**src/rtl/mic1_bbus_regfile.sv**
```systemverilog
// MIC-1 datapath register file.
// Drives the B bus from the one-hot decoder select, latches the C bus into
// the registers named by the C field, and owns the MAR/MDR/PC/MBR memory-port
// timing: each request is issued one cycle after the microinstruction asks for
// it, and the read/fetch data lands in MDR/MBR at the end of that cycle.
module mic1_bbus_regfile #(
  parameter int unsigned          DATA_W   = 32,
  parameter logic [DATA_W-1:0]    PC_INIT  = 32'h0000_0000,
  parameter logic [DATA_W-1:0]    SP_INIT  = 32'h0000_8000,
  parameter logic [DATA_W-1:0]    LV_INIT  = 32'h0000_8000,
  parameter logic [DATA_W-1:0]    CPP_INIT = 32'h0000_4000
) (
  input  logic              clk,
  input  logic              rst_n,
  input  logic [15:0]       b_sel,
  input  logic [8:0]        c_en,
  input  logic [DATA_W-1:0] c_bus,
  input  logic              mem_rd,
  input  logic              mem_wr,
  input  logic              mem_fetch,
  input  logic [DATA_W-1:0] mem_rdata,
  input  logic [7:0]        ifetch_data,
  output logic [DATA_W-1:0] b_bus,
  output logic [DATA_W-1:0] h_out,
  output logic [7:0]        mbr_out,
  output logic [DATA_W-1:0] mar_addr,
  output logic [DATA_W-1:0] mdr_wdata,
  output logic [DATA_W-1:0] pc_addr,
  output logic              mem_rd_req,
  output logic              mem_wr_req,
  output logic              mem_fetch_req,
  output logic              sel_err,
  output logic              mem_err
);

  // C field bit positions
  localparam int unsigned C_MAR = 0;
  localparam int unsigned C_MDR = 1;
  localparam int unsigned C_PC  = 2;
  localparam int unsigned C_SP  = 3;
  localparam int unsigned C_LV  = 4;
  localparam int unsigned C_CPP = 5;
  localparam int unsigned C_TOS = 6;
  localparam int unsigned C_OPC = 7;
  localparam int unsigned C_H   = 8;

  localparam logic [DATA_W-1:0] ZERO_W = {DATA_W{1'b0}};

  // Architectural registers
  logic [DATA_W-1:0] h_r;
  logic [DATA_W-1:0] opc_r;
  logic [DATA_W-1:0] tos_r;
  logic [DATA_W-1:0] cpp_r;
  logic [DATA_W-1:0] lv_r;
  logic [DATA_W-1:0] sp_r;
  logic [DATA_W-1:0] pc_r;
  logic [DATA_W-1:0] mdr_r;
  logic [DATA_W-1:0] mar_r;
  logic [7:0]        mbr_r;

  // One-deep request/load pipeline flags
  logic rd_pend_r;
  logic wr_req_r;
  logic fetch_pend_r;
  logic mem_err_r;

  // Request qualification: a simultaneous read and write is an error and
  // neither data request issues; fetch is independent of both.
  logic rd_ok_s;
  logic wr_ok_s;
  logic rw_err_s;

  assign rw_err_s = mem_rd & mem_wr;
  assign rd_ok_s  = mem_rd & ~mem_wr;
  assign wr_ok_s  = mem_wr & ~mem_rd;

  // B select validity: exactly one of bits 0-8 set and none of bits 9-15.
  logic [8:0] sel_low_s;
  logic       sel_onehot_s;
  logic       sel_valid_s;
  logic [DATA_W-1:0] b_bus_s;

  assign sel_low_s    = b_sel[8:0];
  assign sel_onehot_s = (sel_low_s != 9'd0) &&
                        ((sel_low_s & (sel_low_s - 9'd1)) == 9'd0);
  assign sel_valid_s  = sel_onehot_s && (b_sel[15:9] == 7'd0);

  // B bus source multiplexer; invalid selects drive zero.
  always_comb begin
    b_bus_s = ZERO_W;
    if (sel_valid_s) begin
      case (sel_low_s)
        9'h001:  b_bus_s = mdr_r;
        9'h002:  b_bus_s = pc_r;
        9'h004:  b_bus_s = {{(DATA_W-8){mbr_r[7]}}, mbr_r};
        9'h008:  b_bus_s = {{(DATA_W-8){1'b0}}, mbr_r};
        9'h010:  b_bus_s = sp_r;
        9'h020:  b_bus_s = lv_r;
        9'h040:  b_bus_s = cpp_r;
        9'h080:  b_bus_s = tos_r;
        9'h100:  b_bus_s = opc_r;
        default: b_bus_s = ZERO_W;
      endcase
    end else begin
      b_bus_s = ZERO_W;
    end
  end

  assign b_bus   = b_bus_s;
  assign sel_err = ~sel_valid_s;

  // Pure C-bus registers: H, OPC, TOS, CPP, LV, SP, PC, MAR.
  always_ff @(posedge clk or negedge rst_n) begin
    if (!rst_n) begin
      h_r   <= ZERO_W;
      opc_r <= ZERO_W;
      tos_r <= ZERO_W;
      cpp_r <= CPP_INIT;
      lv_r  <= LV_INIT;
      sp_r  <= SP_INIT;
      pc_r  <= PC_INIT;
      mar_r <= ZERO_W;
    end else begin
      if (c_en[C_H])   h_r   <= c_bus;
      if (c_en[C_OPC]) opc_r <= c_bus;
      if (c_en[C_TOS]) tos_r <= c_bus;
      if (c_en[C_CPP]) cpp_r <= c_bus;
      if (c_en[C_LV])  lv_r  <= c_bus;
      if (c_en[C_SP])  sp_r  <= c_bus;
      if (c_en[C_PC])  pc_r  <= c_bus;
      if (c_en[C_MAR]) mar_r <= c_bus;
    end
  end

  // MDR: a pending memory read wins over a C-bus write in the same cycle.
  always_ff @(posedge clk or negedge rst_n) begin
    if (!rst_n) begin
      mdr_r <= ZERO_W;
    end else if (rd_pend_r) begin
      mdr_r <= mem_rdata;
    end else if (c_en[C_MDR]) begin
      mdr_r <= c_bus;
    end
  end

  // MBR: loaded only by a pending instruction fetch.
  always_ff @(posedge clk or negedge rst_n) begin
    if (!rst_n) begin
      mbr_r <= 8'h00;
    end else if (fetch_pend_r) begin
      mbr_r <= ifetch_data;
    end
  end

  // Request strobes and error pulse, one cycle after the MIR bits.
  always_ff @(posedge clk or negedge rst_n) begin
    if (!rst_n) begin
      rd_pend_r    <= 1'b0;
      wr_req_r     <= 1'b0;
      fetch_pend_r <= 1'b0;
      mem_err_r    <= 1'b0;
    end else begin
      rd_pend_r    <= rd_ok_s;
      wr_req_r     <= wr_ok_s;
      fetch_pend_r <= mem_fetch;
      mem_err_r    <= rw_err_s;
    end
  end

  assign h_out         = h_r;
  assign mbr_out       = mbr_r;
  assign mar_addr      = mar_r;
  assign mdr_wdata     = mdr_r;
  assign pc_addr       = pc_r;
  assign mem_rd_req    = rd_pend_r;
  assign mem_wr_req    = wr_req_r;
  assign mem_fetch_req = fetch_pend_r;
  assign mem_err       = mem_err_r;

endmodule

```
**config.mk**
```make
export PLATFORM = asap7
export DESIGN_NAME = mic1_bbus_regfile
export DESIGN_NICKNAME = d
export VERILOG_FILES = /design/src/rtl/mic1_bbus_regfile.sv
export SDC_FILE = /design/constraint.sdc
export NUM_CORES = 1
export LEC_CHECK = 0
export BUFFER_PORTS_ARGS = -buffer_cell BUFx2_ASAP7_75t_R
export CAP_MARGIN = 40
export CORE_ASPECT_RATIO = 0.75
export CORE_MARGIN = 2
export CORE_UTILIZATION = 46
export CORNER = WC
export CTS_BUF_LIST = BUFx2_ASAP7_75t_R BUFx4_ASAP7_75t_R BUFx8_ASAP7_75t_R
export DETAILED_ROUTE_END_ITERATION = 6
export PLACE_DENSITY_LB_ADDON = 0.05
export SYNTH_ARGS = -nofsm -noshare
export SYNTH_HDL_FRONTEND = slang
export SYNTH_SLANG_ARGS = --single-unit
```
**constraint.sdc**
```tcl
# times in ps, capacitances in fF
create_clock -name clk -period 770 [get_ports clk]
set_input_delay 0 -clock clk [delete_from_list [all_inputs] [get_ports clk]]
set_output_delay 0 -clock clk [all_outputs]
set_load 10 [all_outputs]
```
* After elaboration in Yosys (flattened, before gate mapping)
Index checks and enable logic that the tools add are counted.
** Word-level totals
- Flip-flop bits (word level) :: 300
- Word-level logic and storage cells :: 41
- Latch bits :: 0
- Bits in read-only memories :: 0
- Bits in writable memories :: 0
- Memories :: 0
** Cells by class
- $lt $le $gt $ge :: 0
- Add/sub/neg operators :: 1
- Reductions and logical operators :: 6
- Shift-type cells :: 0
- Muxes and demuxes :: 4
- Equality and inequality tests :: 9
- Div/mod/pow operators :: 0
- Multiply operators :: 0
- Bitwise gates (word level) :: 7
** Operator list (count)
- 32-bit one-hot mux with 9 select lines :: 1
- 32-bit two-way mux :: 3
- 9-bit bitwise AND :: 1
- 9-bit by 1-bit == test with 1-bit output (second input constant) :: 1
- 9-bit by 2-bit == test with 1-bit output (second input constant) :: 1
- 9-bit by 3-bit == test with 1-bit output (second input constant) :: 1
- 9-bit by 4-bit == test with 1-bit output (second input constant) :: 1
- 9-bit by 5-bit == test with 1-bit output (second input constant) :: 1
- 9-bit by 6-bit == test with 1-bit output (second input constant) :: 1
- 9-bit by 7-bit == test with 1-bit output (second input constant) :: 1
- 9-bit by 8-bit == test with 1-bit output (second input constant) :: 1
- 9-bit == test (second input constant) :: 1
- 9-bit zero test :: 1
- 9-bit nonzero test :: 1
- 9-bit by 1-bit subtractor with 9-bit output (second input constant) :: 1
- 7-bit zero test :: 1
- 1-bit bitwise AND :: 3
- 1-bit NOT :: 3
- 1-bit logical AND :: 2
- 2-bit nonzero test :: 1

* Longest topological paths before layout
Gate-level depths: netlist of run 1.
- Depth after elaboration :: 6
- Gate-level depth with buffers :: 9
- Mapped depth without buffers :: 6

* Worst setup path before layout of run 1
No wires, ideal clock.
- Kind :: in2out
- Start point :: input b_sel[0]
- End point :: output b_bus[10]
- Cell stages on the path :: 8
- Buffers on the path :: 2
- Slack :: 336.2 ps
- Data arrival time :: 433.8 ps
- Data required time :: 770.0 ps
- Path through :: BUFx4f OR4x2 OR2x2 XNOR2x2 AND4x1 INVx1 BUFx3 AOI21x1
** On the way
- Longest elaborated chain between the ends :: 6
** Ends and longest elaborated chain
- from (decl) :: RTL line 15 : input logic [15:0] b_sel,
- 9-bit by 1-bit subtractor with 9-bit output :: RTL line 85 : ((sel_low_s & (sel_low_s - 9'd1)) == 9'd0);
- 9-bit bitwise AND :: RTL line 85
- 9-bit zero test :: RTL line 85
- 1-bit logical AND :: RTL line 84 : assign sel_onehot_s = (sel_low_s != 9'd0) &&
- 1-bit logical AND :: RTL line 86 : assign sel_valid_s = sel_onehot_s && (b_sel[15:9] == 7'd0);
- 32-bit two-way mux * :: RTL line 91 : if (sel_valid_s) begin
- to (decl) :: RTL line 23 : output logic [DATA_W-1:0] b_bus,
Mark *: on every way between the ends. The rest lies on a longest branch, timed or not.

* Worst setup path after layout of run 1
- Start point :: input b_sel[1]
- End point :: output b_bus[12]
The elaborated chain is that of the path after synthesis.

==> summary.md, run 1 <==
| Metric | Value |
|---|---|
| Mapped Area | 217 um^2 |
| Hold Path Class | in -> reg |
| Ys Warns | 1 |
| Initial DRC count | 465 |
| Drt total wl | 6260 um |
| Most frequent cells in the layout | BUFx2 (614), DFFASRHQNx1 (300), TIEHIx1 (300) |
| CP delay by family, top | simple AND/OR/NAND/NOR gates |
| CTS buffer count | 37 |
| GRT Util Overall | 0.110 |
| Die Ht | 22.8 um |
| Share of layout cells above drive strength 1 | 0.381 |
| Core Area | 466 um^2 |
| Placement Setup Slack | 173 ps |
| Worst Skew | 7.27 ps |
| First-pass GRT wire length | 9330 um |
| Crit Path Max Fanout | 21 |
| N_diodes | 0 |
| Final Hold Fails | 0 |
| Fmax | 1650 MHz |
| Clk Latency, worst-skew pair | 117 ps |
| Maximum VDD drop | 0.978 mV |
| # IOs | 275 |
| Critical Path Stages | 8 |
| Overflow after GRT | 0 |
| PD cells | 3160 nW/um^2 |
| Clock sinks | 300 |
| Storage cell area | 114 um^2 |
| Clock tree buffer depth | 3 |
| Starting Density | 0.467 |
| Syn Area/Cell | 0.147 um^2 |
| Leak | 2640 nW |
| Kind of critical path | in -> out |
| # fillers | 2,561 |
| Worst Path Required | 770 ps |
| Antenna viol nets, final | 0 |
| DRC | 0 |
| Max_slew headroom | 0.0838 |
| CP Data Arrival Time | 606 ps |
| Final period util | 0.786 |
| Commonest non-fill, non-tap cell in the layout | BUFx2 |
| Clock transition at path regs | 23 ps |
| Area delta synth->final | 28.8% |
| WHS | 4.30 ps |
| Sequential cell area fraction in the yosys report | 0.523 |
| Drt first pass iters | 4 |
| Vias in the first global route | 15,900 |
| Slowest Stage Delay on Critical Path | 134 ps |
| Reg2reg setup slack | 335 ps |
| Vias per cell | 7.00 |
| RSZ-0062 raised after global routing | false |
| CTS tree | done |
| WL/cell | 2.53 um |
| HPWL after DPL | 3930 um |
| Crit. End Element | primary output |
| Slew Limit Fails | 0 |
| Status | finished clean |
| IO Port Bufs | 274 |
| Setup Viol. Count Final | 0 |
| Critical Path Most Common Cell | BUFx2 |
| Post-Route Setup TNS | 0 ps |
| Final WS setup | 164 ps |
| Seq cells post-synth | 300 |
| Die Wd | 29.1 um |
| Register-to-Register Path Depth | 5 |
| Tmin final | 606 ps |
| Slew @ Worst Pin | 293 ps |
| Via Count | 17,300 |
| Area of the multi-input gates | 85.0 um^2 |
| H-tree levels | 2 |
| Pin count of the biggest net entering global routing | 78 |
| Fin nets | 2,412 |
| Crit-path cells | BUFx2, OR4x1, NOR2x1, MAJx2, AND4x1, INVx2, AOI21x1, BUFx2 |
| CP bufs+invs | 3 |
| Root Driver | BUFx8 |
| Crit path max-delay cell type | INVx2 |
| Placer's final routability congestion estimate | 0.569 |
| Gate Count Post-Synth | 1,481 |
| Die ar. | 664 um^2 |
| Max Cap Viol | 0 |
| Placement Rows | 69 |
| CP Launch Type | primary input |
| WHS Path Cells | 3 |
| Distinct cells, synth | 32 |
[where the power goes]
part,switching (W),internal [W]
Combinational,0.000141,0.0000835
Sequential,0.0000282,0.000325
Clock,0.000129,0.000177
[per-layer routing]
| metal | routed length (um) | global-route usage | share of wire | up-vias |
|---|---|---|---|---|
| M1 | - | - | - | 6219 |
| M2 | 2380 | 0.263 | 0.38 | 9649 |
| M3 | 2850 | 0.209 | 0.46 | 1184 |
| M4 | 729 | 0.0347 | 0.12 | 269 |
| M5 | 292 | 0.0323 | 0.047 | 4 |
| M6 | 2 | 0.000364 | 0.00032 | 4 |
| M7 | 3 | 0.000503 | 0.00048 | - |
[kinds of logic (layout without fill, tap and decap cells)]
logic type | after synthesis | in the layout | share of synthesized area
AOI/OAI and AO/OA | 493 | 493 | 0.244
xor gates and xnor gates | 2 | 2 | 0.00148
adders and majority gates | 2 | 2 | 0.00121
buffers and inverters | 328 | 884 | 0.0855
DFF | 300 | 300 | 0.523
other | 1 | 300 | 0.000201
and+or+nand+nor | 355 | 355 | 0.145
[worst register-to-register path, stage delays in order, from the launching register on]
cell,delay [ps]
DFFASRHQNx1,100
BUFx2,93
OA211x2,129
INVx1,20
OA21x2,33
BUFx2,27
[through the flow]
stage | util | power [W] | cell area (um^2) | std cells
global route | 0.601 | 0.000913 | 280 | 2474
global placement | 0.529 | 0.000556 | 246 | 2080
CTS | 0.601 | 0.000888 | 280 | 2471
floorplan | - | 0.000511 | 230 | 1780
detailed placement | 0.529 | 0.000557 | 246 | 2080
finish | 0.601 | 0.000886 | 280 | 2474
[cell type report]
cell class                 count  share of cell area
sequential                   300               0.406
multi-input combinational    852               0.304
timing repair buffer         622               0.164
tie                          300              0.0468
clock buffer                  59              0.0328
inverter                     197              0.0308
tap                          138              0.0144
clock inverter                 6             0.00130
[path summary, 6_finish.rpt]
path                                 endpoint        from
worst min-delay path                 cpp_r[5]     c_en[5]
worst max register to register  mdr_wdata[19]  mem_rd_req
max in group asynchronous           cpp_r[14]       rst_n
min in group asynchronous        mar_addr[17]       rst_n
worst max-delay path                b_bus[12]    b_sel[1]
worst min register to register      opc_r[22]   opc_r[22]
[cell usage after synthesis]
master | instances | area share
OR2x4 | 1 | 0.00054
OA31x2 | 11 | 0.011
OAI22x1 | 11 | 0.0074
OA211x2 | 52 | 0.028
OA21x2 | 49 | 0.023
OAI21x1 | 13 | 0.0070
OR5x2 | 3 | 0.0018
NAND2x1 | 36 | 0.014
OR4x1 | 7 | 0.0033
AOI21x1 | 20 | 0.011
AOI211x1 | 1 | 0.00080
OR4x2 | 2 | 0.0011
AO221x1 | 11 | 0.0074
BUFx2 | 122 | 0.041
DFFASRHQNx1 | 300 | 0.52
BUFx3 | 3 | 0.0012
OR5x1 | 1 | 0.00054
BUFx6f | 4 | 0.0027
MAJx2 | 2 | 0.0012
AO22x1 | 1 | 0.00060
NOR2x1 | 271 | 0.11
AO21x1 | 264 | 0.11
XNOR2x2 | 2 | 0.0015
OR3x1 | 10 | 0.0040
OA222x2 | 10 | 0.0080
TIEHIx1 | 1 | 0.00020
INVx1 | 197 | 0.040
OR2x2 | 9 | 0.0036
OA22x2 | 50 | 0.034
BUFx4f | 2 | 0.0011
AND2x2 | 10 | 0.0040
AND4x1 | 5 | 0.0023
[registers in the layout, summed over array words and instances (netlist names)]
signal and flops:
cpp_r 32, h_out 32, lv_r 32, mar_addr 32
mdr_wdata 32, opc_r 32, pc_addr 32, sp_r 32
tos_r 32, mbr_out 8, mem_err 1, mem_fetch_req 1
mem_rd_req 1, mem_wr_req 1
[what timing repair did]
item | CTS | global route
setup endpoints to repair | 0 | 0
setup buffers | 0 | 0
hold buffers | 326 | 3
hold endpoints to repair | 377 | 4
Note: power is estimated with default switching activity, not from simulation.
==> run 2, diff against run 1 <==
Clock period 770 ps to 530 ps, I/O delays scaled along.
==> run 2 against run 1 <==
Against the previous run: sequential cell count did not move; clock power rose by 46%; non-clock buffer count rose by 22; die area did not move; combinational power rose by 47%; first-iteration DRC count fell by 1.5%.
==> summary.md, run 2 (same netlist as run 1, synthesis figures left out) <==
| Metric | Value |
|---|---|
| Status | finished clean |
| Area delta synth->final | 30.2% |
| Routed M4 length | 836 um |
| PD cells | 4570 nW/um^2 |
| Via Count | 17,900 |
| Final Hold Fails | 0 |
| Non-filler cells, final | 2,496 |
| Vias per cell | 7.17 |
| CTS tree | done |
| Maximum VDD drop | 1.61 mV |
| Clock sinks | 300 |
| Crit. End Element | primary output |
| M3 wire length | 2940 um |
| Max Cap Viol | 0 |
| Kind of critical path | reg -> out |
| Fin nets | 2,436 |
| GRT Util Overall | 0.111 |
| H-tree levels | 2 |
| IO Port Bufs | 274 |
| Most frequent cells in the layout | BUFx2 (612), DFFASRHQNx1 (300), TIEHIx1 (300) |
| Commonest non-fill, non-tap cell in the layout | BUFx2 |
| Setup Viol. Count Final | 0 |
| Wl on M2 | 2360 um |
| WHS | 5.84 ps |
| Die ar. | 664 um^2 |
| Drt total wl | 6410 um |
| Clock transition at path regs | 21 ps |
| Dpl cells | 2,096 |
| Drt first pass iters | 4 |
| Finished Core Util | 0.608 |
| CP Data Arrival Time | 515 ps |
| Final period util | 0.971 |
| Fmax | 1940 MHz |
| Clock tree buffer depth | 3 |
| Vias in the first global route | 15,900 |
| HPWL after DPL | 3960 um |
| Placer's final routability congestion estimate | 0.568 |
| Post-Route Setup TNS | 0 ps |
| Slew Limit Fails | 0 |
| CTS buffer count | 38 |
| Root Driver | BUFx8 |
| Core Area | 466 um^2 |
| WL/cell | 2.57 um |
| Die Ht | 22.8 um |
| Leak | 2730 nW |
| Placement Rows | 69 |
| Starting Density | 0.467 |
| RSZ-0062 raised after global routing | true |
| Overflow after GRT | 0 |
| N_diodes | 0 |
| Slew @ Worst Pin | 266 ps |
| Worst Path Required | 530 ps |
| First-pass GRT wire length | 9430 um |
| Initial DRC count | 458 |
| # IOs | 275 |
| Share of layout cells above drive strength 1 | 0.387 |
| Worst Skew | 6.43 ps |
| Max_slew headroom | 0.168 |
| Crit Path Max Fanout | 6 |
| Clk Latency, worst-skew pair | 116 ps |
| DRC | 0 |
| Pin count of the biggest net entering global routing | 73 |
| Antenna viol nets, final | 0 |
| Die Wd | 29.1 um |
| Hold Path Class | in -> reg |
| Tmin final | 515 ps |
| CP Launch Type | flop |
## run 2: cell count changes in the layout (fill, tap and decap cells not counted), moves of 2 or more
cell    before  now
BUFx6f       1   16
BUFx3       11   19
AND4x2       0    2
BUFx2      614  612
## run 2: final timing paths
check	start	slack, ps	to	cells past startpoint
worst max register to register	mem_rd_req	121	mdr_wdata[7]	5
worst max-delay path	mbr_out[7]	15	b_bus[25]	6
worst min-delay path	c_en[6]	6	tos_r[3]	3
max in group asynchronous	rst_n	420	cpp_r[14]	5
worst min register to register	opc_r[22]	99	opc_r[22]	2
min in group asynchronous	rst_n	6	lv_r[29]	5
## run 2: per-stage QoR
stage,worst slack (ps),instance area (um^2),total power (W)
after CTS,0.385,283,0.00130
after floorplan,96.2,230,0.000741
after global routing,-1.96,283,0.00133
after global placement,24.8,248,0.000808
final,15.2,283,0.00129
after detailed placement,25.3,248,0.000809
## run 2: report_power, final
| group | switching (W) | internal (W) | total, W |
|---|---|---|---|
| sequential | 0.0000408 | 0.000472 | 0.000513 |
| clock | 0.000187 | 0.000261 | 0.000448 |
| combinational | 0.000207 | 0.000123 | 0.000332 |
| total | 0.000435 | 0.000856 | 0.00129 |
## run 2: layer usage
metal	vias to the layer above	track usage
M3	1409	0.213
M6	2	0
M4	244	0.0345
M5	2	0.0312
M7	-	0
M1	6268	-
M2	9975	0.268
## run 2: what timing repair did
| item | CTS | global route |
|---|---|---|
| setup buffers | 2 | 1 |
| hold buffers | 332 | 0 |
| setup endpoints to repair | 19 | 19 |
| pin swaps | 1 | 2 |
| endpoints found under the hold margin | 372 | 0 |
| gates cloned | 0 | 1 |
## run 2: critical path, cell delays in order (launching register included)
cell	delay, ps
DFFASRHQNx1	110
OR5x2	89
BUFx6f	36
OA21x2	27
OA211x2	55
AOI21x1	29
BUFx6f	47
## run 2: area by class of cell
type,instances,area (um^2)
Tie cell,300,13.1
Tap cell,138,4.02
Inverter,197,8.65
Clock inverter,4,0.233
Timing Repair Buffer,644,48.9
Clock buffer,60,9.37
Multi-Input combinational cell,853,85.2
Sequential cell,300,114
Fill cell,2481,183
